<file path="src/rtl/x_stream_gen_if.sv">
// Handshake/stream bundle for x_stream_gen: the start/data/len request and the
// x/busy/done/S status the transmitter returns.
interface x_stream_gen_if #(
  parameter int WIDTH = 8,
  parameter int LEN_W = 4
);
  logic             start;
  logic [WIDTH-1:0] data;
  logic [LEN_W-1:0] len;
  logic             x;
  logic             busy;
  logic             done;
  logic [2:0]       S;

  modport master (
    output start, data, len,
    input  x, busy, done, S
  );

  modport slave (
    input  start, data, len,
    output x, busy, done, S
  );
endinterface

</file>
<file path="src/rtl/x_stream_gen.sv">
// Serial stimulus transmitter: captures a pattern on start and shifts its low
// len bits out MSB-first on x. Optional trailing even-parity bit under PARITY_EN.
module x_stream_gen #(
  parameter int WIDTH = 8,
  parameter int LEN_W = 4
) (
  input  logic        CLK,
  input  logic        RESET,
  x_stream_gen_if.slave bus
);

  typedef enum logic [2:0] {
    IDLE   = 3'b000,
    SHIFT  = 3'b001,
    PARITY = 3'b010,
    DONE   = 3'b011
  } state_t;

  localparam logic [LEN_W-1:0] WIDTH_L = LEN_W'(WIDTH);

  state_t           state_q;
  logic [WIDTH-1:0] sh_q;
  logic [LEN_W-1:0] cnt_q;
  logic             x_q;
  logic             busy_q;
  logic             done_q;
`ifdef PARITY_EN
  logic             par_q;
`endif

  logic [LEN_W-1:0] len_d;
  logic [WIDTH-1:0] load_d;

  // Left-align the selected bits so the shifter always emits from the MSB.
  always_comb begin
    len_d = bus.len;
    if (bus.len == '0 || bus.len > WIDTH_L) begin
      len_d = WIDTH_L;
    end
    load_d = bus.data << (WIDTH_L - len_d);
  end

  always_ff @(posedge CLK or negedge RESET) begin
    if (!RESET) begin
      state_q <= IDLE;
      sh_q    <= '0;
      cnt_q   <= '0;
      x_q     <= 1'b0;
      busy_q  <= 1'b0;
      done_q  <= 1'b0;
`ifdef PARITY_EN
      par_q   <= 1'b0;
`endif
    end else begin
      case (state_q)
        IDLE: begin
          x_q    <= 1'b0;
          busy_q <= 1'b0;
          done_q <= 1'b0;
          if (bus.start) begin
            state_q <= SHIFT;
            x_q     <= load_d[WIDTH-1];
            busy_q  <= 1'b1;
            sh_q    <= load_d << 1;
            cnt_q   <= len_d - 1'b1;
`ifdef PARITY_EN
            par_q   <= load_d[WIDTH-1];
`endif
          end
        end

        SHIFT: begin
          // cnt_q counts bits still to emit after the one currently on x.
          if (cnt_q == '0) begin
`ifdef PARITY_EN
            state_q <= PARITY;
            x_q     <= par_q;
            busy_q  <= 1'b1;
`else
            state_q <= DONE;
            x_q     <= 1'b0;
            busy_q  <= 1'b0;
            done_q  <= 1'b1;
`endif
          end else begin
            x_q   <= sh_q[WIDTH-1];
            sh_q  <= sh_q << 1;
            cnt_q <= cnt_q - 1'b1;
`ifdef PARITY_EN
            par_q <= par_q ^ sh_q[WIDTH-1];
`endif
          end
        end

`ifdef PARITY_EN
        PARITY: begin
          state_q <= DONE;
          x_q     <= 1'b0;
          busy_q  <= 1'b0;
          done_q  <= 1'b1;
        end
`endif

        DONE: begin
          state_q <= IDLE;
          x_q     <= 1'b0;
          busy_q  <= 1'b0;
          done_q  <= 1'b0;
        end

        default: begin
          state_q <= IDLE;
          x_q     <= 1'b0;
          busy_q  <= 1'b0;
          done_q  <= 1'b0;
        end
      endcase
    end
  end

  assign bus.x    = x_q;
  assign bus.busy = busy_q;
  assign bus.done = done_q;
  assign bus.S    = state_q;

endmodule

</file>
<file path="src/flat_wrapper.sv">
// flat-port wrapper written by rule: the top's interface ports become plain ports
module x_stream_gen_flat 
#(
  parameter int WIDTH = 8,
  parameter int LEN_W = 4
)
  (CLK, RESET, bus_start, bus_data, bus_len, bus_x, bus_busy, bus_done, bus_S);
  x_stream_gen_if #(.WIDTH(WIDTH), .LEN_W(LEN_W)) bus_i ();
  input  logic CLK;
  input  logic RESET;
  input wire logic [$bits(bus_i.start)-1:0] bus_start;
  input wire logic [$bits(bus_i.data)-1:0] bus_data;
  input wire logic [$bits(bus_i.len)-1:0] bus_len;
  output wire logic [$bits(bus_i.x)-1:0] bus_x;
  output wire logic [$bits(bus_i.busy)-1:0] bus_busy;
  output wire logic [$bits(bus_i.done)-1:0] bus_done;
  output wire logic [$bits(bus_i.S)-1:0] bus_S;
  assign bus_i.start = bus_start;
  assign bus_i.data = bus_data;
  assign bus_i.len = bus_len;
  assign bus_x = bus_i.x;
  assign bus_busy = bus_i.busy;
  assign bus_done = bus_i.done;
  assign bus_S = bus_i.S;
  x_stream_gen #(.WIDTH(WIDTH), .LEN_W(LEN_W)) u_core (.CLK(CLK), .RESET(RESET), .bus(bus_i));
endmodule
</file>
<file path="config.mk">
export PLATFORM = asap7
export DESIGN_NAME = x_stream_gen_flat
export DESIGN_NICKNAME = d
export VERILOG_FILES = /design/src/rtl/x_stream_gen_if.sv /design/src/rtl/x_stream_gen.sv /design/src/flat_wrapper.sv
export SDC_FILE = /design/constraint.sdc
export NUM_CORES = 1
export LEC_CHECK = 0
export ABC_AREA = 1
export ABC_CLOCK_PERIOD_IN_PS = 345
export BUFFER_PORTS_ARGS = -buffer_cell BUFx4_ASAP7_75t_R
export CELL_PAD_IN_SITES_DETAIL_PLACEMENT = 1
export CELL_PAD_IN_SITES_GLOBAL_PLACEMENT = 1
export CORE_MARGIN = 1
export CORE_UTILIZATION = 49
export CORNER = TC
export DETAILED_ROUTE_END_ITERATION = 12
export GPL_TIMING_DRIVEN = 0
export PLACE_DENSITY = 0.95
export SLEW_MARGIN = 25
export SYNTH_ARGS = -nofsm -noshare
export SYNTH_HDL_FRONTEND = slang
export SYNTH_SLANG_ARGS = --single-unit
</file>
<file path="constraint.sdc">
# times in ps, capacitances in fF
create_clock -name CLK -period 345 [get_ports CLK]
set_input_delay 69 -clock CLK [delete_from_list [all_inputs] [get_ports CLK]]
set_output_delay 69 -clock CLK [all_outputs]
set_load 3 [all_outputs]
</file>
Word level (Yosys, flattened, before mapping)
Index checks and enable logic that the tools add are counted.
{"block": "classes", "n_bitwise": 0, "div_mod_pow": 0, "reduce_logical": 7, "n_mul": 0, "n_shift": 1, "eq_ne": 4, "n_addsub": 3, "muxes": 18, "n_lt_le_gt_ge": 1}
{"operator": "8-bit two-way mux", "n": 2}
{"operator": "8-bit case mux with 2 select lines", "n": 1}
{"operator": "4-bit two-way mux", "n": 3}
{"operator": "4-bit zero test", "n": 2}
{"operator": "4-bit case mux with 2 select lines", "n": 1}
{"operator": "8-bit by 4-bit left shift with 8-bit output", "n": 1}
{"operator": "4-bit by 1-bit subtractor with 4-bit output, second input constant", "n": 2}
{"operator": "1-bit two-way mux", "n": 6}
{"operator": "3-bit two-way mux", "n": 2}
{"operator": "3-bit case mux with 2 select lines", "n": 1}
{"operator": "4-bit > comparator, second input constant", "n": 1}
{"operator": "2-bit inequality test, second input constant", "n": 2}
{"operator": "1-bit case mux with 2 select lines", "n": 2}
{"operator": "4-bit subtractor, first input constant", "n": 1}
{"operator": "3-bit by 1-bit == test with 1-bit output, second input constant", "n": 1}
{"operator": "3-bit zero test", "n": 1}
{"operator": "3-bit AND reduction", "n": 1}
{"operator": "2-bit by 1-bit inequality test with 1-bit output, second input constant", "n": 1}
{"operator": "2-bit AND reduction", "n": 1}
{"operator": "2-bit nonzero test", "n": 1}
{"operator": "1-bit logical OR", "n": 1}
{"block": "word_totals", "inputBits": 15, "wordCells": 40, "regBits": 18, "latchBits": 0, "ramBits": 0, "out_inout_bits": 6, "n_memories": 0, "romBits": 0}

Logic depth before layout (Yosys ltp)
Gate-level depths: netlist of the first run.
{"block": "depth", "word_depth": 7, "mapped_depth": 9, "ltp_nobuf": 8}

Worst setup path before layout of the first run
No wires, ideal clock.
{"block": "synth_timing", "path_type": "input-to-reg", "startpoint": "input port bus_len[0]", "endpoint": "register u_core.x_q, in the netlist u_core.bus.x", "t_required_ps": 320.2, "arrival_ps": 216.7, "n_path_buf": 1, "slack_ps": 103.5, "setup_ps": 24.8, "cell_stages": 8, "cell_sequence": "BUFx6f > INVx4 > NOR2x2 > XOR2x2 > NAND2x1 > NAND2x1 > OAI21x1 > OAI21x1"}
{"block": "synth_between", "elab_chain_len": 7, "word_cells_on_any_way": 8, "cone_classes": "add/sub (1); order compare (1); shift (1); mux (3); reduce/logical (2)"}
{"item": "start, declared", "line_no": "flat_wrapper.sv:13", "rtl": "input wire logic [$bits(bus_i.len)-1:0] bus_len;"}
{"item": "4-bit > comparator or 4-bit zero test (tied branches)", "line_no": "x_stream_gen.sv:37", "rtl": "if (bus.len == '0 || bus.len > WIDTH_L) begin"}
{"item": "1-bit logical OR", "line_no": "x_stream_gen.sv:37"}
{"item": "4-bit two-way mux *", "line_no": "x_stream_gen.sv:37"}
{"item": "4-bit subtractor *", "line_no": "x_stream_gen.sv:40", "rtl": "load_d = bus.data << (WIDTH_L - len_d);"}
{"item": "8-bit by 4-bit left shift with 8-bit output *", "line_no": "x_stream_gen.sv:40"}
{"item": "1-bit two-way mux *", "line_no": "x_stream_gen.sv:60", "rtl": "if (bus.start) begin"}
{"item": "1-bit case mux with 2 select lines *", "line_no": "x_stream_gen.sv:55", "rtl": "case (state_q)"}
{"item": "end signal, assigned", "line_no": "x_stream_gen.sv:62", "rtl": "x_q <= load_d[WIDTH-1];"}
{"item": "end signal, assigned", "line_no": "x_stream_gen.sv:86", "rtl": "x_q <= sh_q[WIDTH-1];"}
{"item": "end, declared", "line_no": "x_stream_gen.sv:24", "rtl": "logic x_q;"}
Every way passes the cells marked *; elsewhere a longest branch is shown, timed or not.
A chain may end at the register's enable or synchronous reset.

Worst setup path after layout of the first run
{"block": "layout_timing", "startpoint": "register u_core.state_q[1], in the netlist u_core.bus.S[1]", "endpoint": "register u_core.sh_q[7]"}
{"block": "layout_between", "elab_chain_len": 3, "word_cells_on_any_way": 7, "cone_classes": "eq/ne (3); mux (1); reduce/logical (3)"}
{"item": "start, declared", "line_no": "x_stream_gen.sv:21", "rtl": "state_t state_q;"}
{"item": "start signal, assigned", "line_no": "x_stream_gen.sv:45", "rtl": "state_q <= IDLE;"}
{"item": "start signal, assigned", "line_no": "x_stream_gen.sv:61", "rtl": "state_q <= SHIFT;"}
{"item": "start signal, assigned", "line_no": "x_stream_gen.sv:80", "rtl": "state_q <= DONE;"}
{"item": "3-bit by 1-bit == test with 1-bit output or 3-bit zero test (tied branches)", "line_no": "x_stream_gen.sv:55"}
{"item": "2-bit inequality test (no source line) or 2-bit nonzero test (tied branches)"}
{"item": "3-bit AND reduction (no source line)"}
{"item": "end signal, assigned", "line_no": "x_stream_gen.sv:64", "rtl": "sh_q <= load_d << 1;"}
{"item": "end signal, assigned", "line_no": "x_stream_gen.sv:87", "rtl": "sh_q <= sh_q << 1;"}
{"item": "end, declared", "line_no": "x_stream_gen.sv:22", "rtl": "logic [WIDTH-1:0] sh_q;"}
Several ways; a longest one is shown, not always the timed one.

==> results of run 1 <==
## cells in the final DEF, fill, tap and decap left out, types with 2 or more instances in the layout
cell	synthesis	layout
AND2x2	2	2
NAND3x1	2	2
OR3x1	3	3
AO21x2	3	3
TIEHIx1	1	16
OAI21x1	19	19
DFFASRHQNx1	16	16
NOR2x2	2	2
NOR3x1	2	2
BUFx6f	2	2
AO21x1	8	8
BUFx2	2	5
NOR2x1	18	18
INVx1	15	15
BUFx12f	2	2
AOI21x1	7	7
NAND2x2	5	5
XNOR2x2	2	2
AOI22x1	2	2
XOR2x2	2	2
AND3x1	4	4
BUFx4	0	17
INVx2	5	5
NAND2x1	19	19
OA21x2	2	2
## stage by stage
step	util (%)	worst slack (ps)	instance area [µm²]	hold WS [ps]
final	61.4	81.7	24.1	22.0
after global placement	60.4	76.0	23.7	56.2
after detailed placement	60.4	72.1	23.7	57.0
after CTS	61.4	84.6	24.1	22.3
after global routing	61.4	75.0	24.1	20.4
after floorplan	-	103	20.6	47.8
## registers in the layout, summed over array words and instances (netlist names)
name	count
u_core.bus.S	2
u_core.bus.busy	1
u_core.bus.done	1
u_core.bus.x	1
u_core.cnt_q	4
u_core.sh_q	7
## path summary, 6_finish.rpt
path	endpoint	cells past startpoint	slack (ps)	from
max in group asynchronous	u_core.cnt_q[0]$_DFFE_PN0P_	1	305	RESET
hold / removal	u_core.sh_q[5]$_DFFE_PN0P_	1	22	RESET
setup / recovery	u_core.sh_q[7]$_DFFE_PN0P_	6	82	u_core.bus.S[1]$_DFFE_PN0P_
hold reg to reg	u_core.cnt_q[3]$_DFFE_PN0P_	1	55	u_core.cnt_q[3]$_DFFE_PN0P_
setup reg to reg	u_core.sh_q[7]$_DFFE_PN0P_	6	82	u_core.bus.S[1]$_DFFE_PN0P_
min in group CLK	u_core.bus.S[0]$_DFFE_PN0P_	2	47	bus_start
## final cells by class
class,instances,area (µm²)
Fill cell,300,15.1
Multi-Input combinational cell,108,11.6
Sequential cell,16,6.07
Timing Repair Buffer,17,1.74
Tap cell,46,1.34
Inverter,23,1.22
Buffer,6,0.962
Tie cell,17,0.744
Clock buffer,4,0.394
## kinds of logic after synthesis
logic type / count (synthesis) / share of synthesized area [%]
other: 2 / 0.438
buffers and inverters: 29 / 11.0
AOI/OAI and AO/OA: 42 / 23.6
xor gates and xnor gates: 5 / 4.09
DFF: 16 / 30.4
and+or+nand+nor: 61 / 30.5
## per-layer routing
layer	wire [µm]	GRT usage [%]	vias up
M7	0	0	-
M6	0	0	0
M5	16	2.52	0
M4	17	1.50	19
M3	209	16.7	44
M2	133	15.5	728
M1	-	-	546
## critical path, cell delays in order, from the launching register on
cell and delay [ps]:
DFFASRHQNx1 79, AND3x1 46, INVx2 22, NAND2x2 37
BUFx12f 30, OAI21x1 13, OAI21x1 13
## cell usage after synthesis (all sizes together)
cell,number
OR2,2
NOR3,2
AND4,1
OAI21,19
NAND2,24
AOI21,7
TIEHI,1
AO21,11
OR4,1
OR3,3
DFFASRHQN,16
NOR2,20
BUF,6
AOI211,1
AND3,4
TIELO,1
XNOR2,2
NAND3,2
OA21,2
INV,23
AND2,2
XOR2,3
AOI22,2
## power breakdown
part | switching [mW] | internal (mW) | leakage [nW] | total, mW
logic | 0.174 | 0.137 | 13.8 | 0.311
clock network | 0.0184 | 0.0186 | 0.443 | 0.0370
registers | 0.0149 | 0.0923 | 2.71 | 0.107
total | 0.207 | 0.248 | 17.0 | 0.456
==> results.py, run 1 <==
metrics = {
    "global_route": {
        "grt_overflow": 0,
        "grtUsageTotal_pct": 7.48,
        "grt_pass1_wl_um": 660,
        "grt_pass1_vias": 1444,
        "grt_max_degree": 17,
    },
    "critical_path": {
        "cp.required_ps": 372,
        "path_class": "reg -> reg",
        "start_kind": "flop",
        "path_max_fanout": 10,
        "crit_arrival_ps": 291,
        "cp-end-kind": "flop",
    },
    "timing": {
        "fin_tns_setup_ps": 0,
        "finalHoldViolations": 0,
        "period_minus_slack_ps": 263,
        "fin_crit_sh_pct": 76.3,
        "clock_skew_ps": 4.31,
        "fmax_mhz": 3800,
        "slew_violations": 0,
        "worst-slew-pin-transition_ps": 58.8,
        "slew_headroom_pct": 81.6,
        "setup_viol": 0,
        "rsz0062_at_grt": "no",
    },
    "placed_design": {
        "port_buffers": 17,
        "gp_congestion": 0.470,
        "hpwl_um": 316,
        "dp.cells": 233,
    },
    "power": {
        "power_density_nw_per_um2": 18900,
        "leakage_nw": 17.0,
        "ir_worst_vdd_uv": 6830,
        "power_mw": 0.456,
    },
    "clock_tree": {
        "ctsRootBufferMaster": "BUFx2",
        "cts_tree": "done",
        "postCtsSetupRepairBufs": 0,
        "cts.path.max_buffers": 2,
        "cts_sinks": 16,
        "cts_buffers": 3,
        "clkLatencyLatePin_ps": 45,
        "cts_resized": 0,
        "ctsHoldBuffers": 0,
        "htreeDepth": 1,
        "path_clk_slew_ps": 31,
    },
    "synthesis": {
        "yosys_warnings": 1,
        "synth.avg_cell_area_um2": 0.129,
        "synth_top_area_cell": "DFFASRHQNx1",
        "synth_seq_cells": 16,
        "netlist_area_um2": 20.0,
        "synth.area.top_cells": "DFFASRHQNx1, OAI21x1, NAND2x1, NOR2x1, AOI21x1",
        "synth.yosys.seq_area_share_pct": 30.4,
        "ys_types": 34,
        "synthesis.instances": 155,
        "yosysTopAreaCellShare_pct": 30.4,
    },
    "final_layout": {
        "area_delta_synth_final_pct": 20.7,
        "layout.nets": 207,
        "drive_gt1_share_pct": 28.8,
        "diodes": 0,
        "final_cells": 237,
    },
    "routing": {
        "routed_wl_um": 377,
        "dr.pass1.iters": 2,
        "num_vias": 1337,
        "drt_iter0_markers": 9,
        "drtAntennaViolNets": 0,
        "vias_per_cell": 5.64,
        "post_drt_wl_per_cell_um": 1.59,
        "drc": 0,
    },
    "floorplan": {
        "initial_core_util_pct": 50.9,
        "rows": 23,
        "die_area_um2": 70.3,
        "num_io_pins": 21,
        "core_area_um2": 39.2,
        "dieHeight_um": 8.38,
        "dieWidth_um": 8.38,
    },
    "worst_hold_path": {
        "min_path_type": "in -> async",
    },
    "run": {
        "maxCapViolations": 0,
    },
    "outcome": {
        "run_status": "complete, no violations",
    },
}
No activity file was read; power rests on OpenSTA's default activity.
==> inputs of run 2 (changes only) <==
--- a/config.mk
+++ b/config.mk
@@ -6,16 +6,16 @@
 export NUM_CORES = 1
 export LEC_CHECK = 0
 export ABC_AREA = 1
-export ABC_CLOCK_PERIOD_IN_PS = 345
+export ABC_CLOCK_PERIOD_IN_PS = 266
 export BUFFER_PORTS_ARGS = -buffer_cell BUFx4_ASAP7_75t_R
 export CELL_PAD_IN_SITES_DETAIL_PLACEMENT = 1
 export CELL_PAD_IN_SITES_GLOBAL_PLACEMENT = 1
 export CORE_MARGIN = 1
-export CORE_UTILIZATION = 49
+export CORE_UTILIZATION = 46
 export CORNER = TC
 export DETAILED_ROUTE_END_ITERATION = 12
 export GPL_TIMING_DRIVEN = 0
-export PLACE_DENSITY = 0.95
+export PLACE_DENSITY = 0.93
 export SLEW_MARGIN = 25
 export SYNTH_ARGS = -nofsm -noshare
 export SYNTH_HDL_FRONTEND = slang
==> constraint.sdc (replaced) <==
# times in ps, capacitances in fF
create_clock -name CLK -period 266 [get_ports CLK]
set_input_delay 53.2 -clock CLK [delete_from_list [all_inputs] [get_ports CLK]]
set_output_delay 53.2 -clock CLK [all_outputs]
set_load 3 [all_outputs]
==> results.py, run 2 (same netlist as run 1, synthesis figures left out) <==
metrics = {
    "clock_tree": {
        "clkLatencyLatePin_ps": 43,
        "cts_sinks": 16,
        "cts_buffers": 3,
        "cts.path.max_buffers": 2,
        "cts_tree": "done",
        "path_clk_slew_ps": 27,
        "htreeDepth": 1,
        "ctsHoldBuffers": 0,
        "ctsRootBufferMaster": "BUFx2",
    },
    "timing": {
        "period_minus_slack_ps": 257,
        "slew_violations": 0,
        "setup_slack_ps": 8.70,
        "rsz0062_at_grt": "no",
        "holdWs_ps": 8.80,
        "setup_viol": 0,
        "fin_crit_sh_pct": 96.7,
        "worst-slew-pin-transition_ps": 50.3,
        "fmax_mhz": 3890,
        "clock_skew_ps": 3.26,
        "fin_tns_setup_ps": 0,
        "slew_headroom_pct": 84.3,
        "finalHoldViolations": 0,
    },
    "run": {
        "maxCapViolations": 0,
    },
    "routing": {
        "drtAntennaViolNets": 0,
        "drt_iter0_markers": 1,
        "post_drt_wl_per_cell_um": 1.52,
        "dr.pass1.iters": 2,
        "vias_per_cell": 5.65,
        "top_layer_used": "M5",
        "drc": 0,
        "routed_wl_um": 369,
        "num_vias": 1374,
        "wl_m2_um": 123,
        "m4_length_um": 13,
        "wl_m3_um": 209,
    },
    "final_layout": {
        "drive_gt1_share_pct": 30.3,
        "layout.nets": 212,
        "final_cell_mix": "OAI21x1, NAND2x1, NOR2x1",
        "area_delta_synth_final_pct": 22.3,
        "largest_reg_flops": 7,
        "final_cells": 243,
        "fin_area_um2": 24.4,
        "diodes": 0,
        "utilization_pct": 57.6,
        "largest_register": "u_core.sh_q",
    },
    "critical_path": {
        "critPathLaunch": "u_core.bus.S[1]$_DFFE_PN0P_",
        "worstReg2RegStart": "u_core.bus.S[1]$_DFFE_PN0P_",
        "crit_end": "u_core.sh_q[1]$_DFFE_PN0P_",
        "path_max_fanout": 10,
        "crit_cells": 7,
        "critPathMaxStageDelay_ps": 73,
        "cp.required_ps": 293,
        "cp-end-kind": "flop",
        "rr_worst_depth": 7,
        "crit_slowest_cell": "DFFASRHQNx1",
        "critPathTopFamily": "buffers and inverters",
        "r2r_end": "u_core.sh_q[1]$_DFFE_PN0P_",
        "crit_arrival_ps": 285,
        "crit_chain": "BUFx3 -> NAND2x2 -> INVx2 -> BUFx2 -> NOR2x1 -> AND3x1 -> AO21x2",
        "cp_num_buf_inv": 3,
        "start_kind": "flop",
        "path_class": "reg -> reg",
        "reg2reg_slack_ps": 9,
    },
    "placed_design": {
        "port_buffers": 17,
        "dp.cells": 235,
        "placed_area_um2": 23.8,
        "dp_slack_ps": 5.18,
        "hpwl_um": 306,
        "gp_congestion": 0.490,
    },
    "global_route": {
        "grt_max_degree": 17,
        "grtUsageTotal_pct": 6.21,
        "grt_pass1_wl_um": 596,
        "grt_overflow": 0,
        "grt_pass1_vias": 1408,
    },
    "floorplan": {
        "num_io_pins": 21,
        "initial_core_util_pct": 47.1,
        "dieWidth_um": 8.59,
        "core_area_um2": 42.3,
        "die_area_um2": 73.7,
        "rows": 24,
        "dieHeight_um": 8.59,
    },
    "power": {
        "leakage_nw": 17.5,
        "power_density_nw_per_um2": 24700,
        "ir_worst_vdd_uv": 5160,
        "power_mw": 0.603,
    },
    "worst_hold_path": {
        "min_path_type": "in -> async",
    },
    "outcome": {
        "run_status": "complete, no violations",
    },
}
run 2: changes by cell type in the layout (fill, tap and decap cells not counted), sizes merged:
cell,change
BUF,+4
run 2: final cells by class:
cell class,count,area (µm²)
Buffer,6,0.962
Clock buffer,3,0.219
Fill cell,326,17.9
Inverter,23,1.22
Multi-Input combinational cell,108,11.6
Sequential cell,16,6.07
Tap cell,48,1.40
Tie cell,17,0.744
Timing Repair Buffer,22,2.17
run 2: repair_timing:
item	CTS	global route
setup buffers	0	5
endpoints found under the setup margin	0	5
gates resized for setup	0	0
endpoints found under the hold margin	0	0
run 2: worst min-delay path by stage:
stage          cells past startpoint  slack [ps]                          end                         from
6_report                           1           9       u_core.bus.x$_DFF_PN0_                        RESET
4_1_cts                            1           8   u_core.sh_q[5]$_DFFE_PN0P_                        RESET
3_3_place_gp                       1          56  u_core.cnt_q[3]$_DFFE_PN0P_  u_core.cnt_q[3]$_DFFE_PN0P_
5_1_grt                            1           8  u_core.bus.S[1]$_DFFE_PN0P_                        RESET
3_5_place_dp                       1          58  u_core.cnt_q[3]$_DFFE_PN0P_  u_core.cnt_q[3]$_DFFE_PN0P_
2_1_floorplan                      0          32  u_core.bus.S[0]$_DFFE_PN0P_                        RESET
run 2: layer usage:
| metal | track usage [%] | vias to the layer above |
|---|---|---|
| M1 | - | 556 |
| M2 | 11.0 | 749 |
| M3 | 14.4 | 44 |
| M4 | 1.37 | 25 |
| M5 | 2.99 | 0 |
| M6 | 0 | 0 |
| M7 | 0 | - |
run 2: power by group:
group,internal [mW],switching (mW),leakage (nW)
Combinational,0.200,0.233,14.5
Clock,0.0117,0.0209,0.205
Sequential,0.120,0.0180,2.71
==> inputs of run 3 (changes only) <==
--- a/config.mk
+++ b/config.mk
@@ -16,6 +16,7 @@
 export DETAILED_ROUTE_END_ITERATION = 12
 export GPL_TIMING_DRIVEN = 0
 export PLACE_DENSITY = 0.93
+export REMOVE_ABC_BUFFERS = 1
 export SLEW_MARGIN = 25
 export SYNTH_ARGS = -nofsm -noshare
 export SYNTH_HDL_FRONTEND = slang
==> results.py, run 3 (same netlist as run 1, synthesis figures left out) <==
metrics = {
    "outcome": {
        "run_status": "complete, no violations",
    },
    "worst_hold_path": {
        "min_path_type": "in -> async",
    },
    "routing": {
        "drt_iter0_markers": 27,
        "vias_per_cell": 5.53,
        "post_drt_wl_per_cell_um": 1.45,
        "num_vias": 1326,
        "wl_m2_um": 129,
        "drtAntennaViolNets": 0,
        "wl_m3_um": 192,
        "m4_length_um": 20,
        "drc": 0,
        "dr.pass1.iters": 4,
        "routed_wl_um": 348,
    },
    "floorplan": {
        "dieHeight_um": 8.59,
        "dieWidth_um": 8.59,
        "rows": 24,
        "die_area_um2": 73.7,
        "core_area_um2": 42.3,
        "num_io_pins": 21,
        "initial_core_util_pct": 47.1,
    },
    "timing": {
        "slew_violations": 0,
        "setup_viol": 0,
        "fmax_mhz": 3880,
        "holdWs_ps": 9.19,
        "fin_tns_setup_ps": 0,
        "worst-slew-pin-transition_ps": 45.3,
        "rsz0062_at_grt": "no",
        "slew_headroom_pct": 85.8,
        "fin_crit_sh_pct": 96.9,
        "setup_slack_ps": 8.13,
        "clock_skew_ps": 2.16,
        "finalHoldViolations": 0,
        "period_minus_slack_ps": 258,
    },
    "critical_path": {
        "crit_arrival_ps": 283,
        "path_max_fanout": 11,
        "cp-end-kind": "flop",
        "path_class": "reg -> reg",
        "start_kind": "flop",
        "cp.required_ps": 291,
    },
    "power": {
        "p_comb_share_pct": 70.2,
        "clockPowerShare_pct": 5.6,
        "power_density_nw_per_um2": 24000,
        "p_seq_share_pct": 24.2,
        "swShare_pct": 45.8,
        "intPower_mw": 0.310,
        "p_switching_mw": 0.262,
        "ir_worst_vdd_uv": 3580,
        "leakage_nw": 16.3,
    },
    "final_layout": {
        "layout.nets": 209,
        "fin_area_um2": 23.8,
        "largest_register": "u_core.sh_q",
        "drive_gt1_share_pct": 29.2,
        "final_cell_mix": "OAI21x1, NAND2x1, BUFx4",
        "final_cells": 240,
        "largest_reg_flops": 7,
        "diodes": 0,
        "nFillCells": 327,
        "area_delta_synth_final_pct": 19.3,
    },
    "global_route": {
        "grtUsageTotal_pct": 6.26,
        "grt_overflow": 0,
        "grt_max_degree": 17,
        "grt_pass1_vias": 1374,
        "grt_pass1_wl_um": 614,
    },
    "clock_tree": {
        "htreeDepth": 1,
        "cts.path.max_buffers": 2,
        "path_clk_slew_ps": 27,
        "clkLatencyLatePin_ps": 41,
        "ctsHoldBuffers": 0,
        "ctsRootBufferMaster": "BUFx2",
        "cts_sinks": 16,
        "cts_tree": "done",
        "cts_buffers": 3,
    },
    "placed_design": {
        "dp.cells": 231,
        "port_buffers": 19,
        "placed_area_um2": 23.0,
        "dp_slack_ps": -63.9,
        "hpwl_um": 304,
        "gp_congestion": 0.502,
    },
    "run": {
        "maxCapViolations": 0,
    },
}
-- run 3: cell count changes in the layout (fill, tap and decap cells not counted) --
cell / change
BUFx12f: -2
BUFx2: -2
BUFx4: +2
BUFx6f: -1
INVx2: -1
INVx3: +1
-- run 3: area by class of cell --
class / count / area, µm² / area share (%)
multi-input combinational: 108 / 11.6 / 48.8
sequential: 16 / 6.07 / 25.5
timing repair buffer: 25 / 2.52 / 10.6
tap: 48 / 1.40 / 5.88
inverter: 23 / 1.24 / 5.21
tie: 17 / 0.744 / 3.12
clock buffer: 3 / 0.219 / 0.919
-- run 3: critical path, cell delays in order, from the launching register on --
cell	delay (ps)
DFFASRHQNx1	73
INVx2	10
OR4x1	50
NAND2x2	27
NAND2x2	18
BUFx6f	27
AND2x2	23
AOI21x1	11
-- run 3: worst paths after layout --
kind	startpoint	endpoint	slack (ps)	cells after the start
min in group CLK	bus_start	u_core.bus.S[0]$_DFFE_PN0P_	37	2
worst max-delay path	u_core.cnt_q[1]$_DFFE_PN0P_	u_core.sh_q[2]$_DFFE_PN0P_	8	7
worst max register to register	u_core.cnt_q[1]$_DFFE_PN0P_	u_core.sh_q[2]$_DFFE_PN0P_	8	7
worst min register to register	u_core.cnt_q[3]$_DFFE_PN0P_	u_core.cnt_q[3]$_DFFE_PN0P_	59	1
max in group asynchronous	RESET	u_core.cnt_q[0]$_DFFE_PN0P_	239	1
worst min-delay path	RESET	u_core.sh_q[3]$_DFFE_PN0P_	9	1
-- run 3: what timing repair did --
| item | CTS | global route |
|---|---|---|
| gates resized for setup | 1 | 0 |
| endpoints found under the setup margin | 12 | 2 |
| setup buffers | 4 | 2 |
| pin swaps | 2 | 0 |
-- run 3: power by group through the flow --
stage / Clock [mW] / Combinational (mW) / Sequential (mW)
floorplan: 0 / 0.315 / 0.139
global placement: 0 / 0.359 / 0.140
detailed placement: 0 / 0.370 / 0.142
CTS: 0.0328 / 0.398 / 0.140
global route: 0.0343 / 0.422 / 0.140
finish: 0.0319 / 0.401 / 0.138
-- run 3: metal layers --
metal	part of all wire (%)	vias up	global-route usage, %
M7	0	-	0
M6	0	0	0
M5	1.7	0	1.78
M4	5.7	3	1.48
M3	55	48	13.8
M2	37	725	12.9
M1	-	550	-
-- run 3: metrics by stage --
step / util (%) / total power [mW]
2_1_floorplan: - / 0.454
3_3_place_gp: 54.3 / 0.500
3_5_place_dp: 54.3 / 0.511
4_1_cts: 55.8 / 0.571
5_1_grt: 56.2 / 0.597
6_report: 56.2 / 0.571
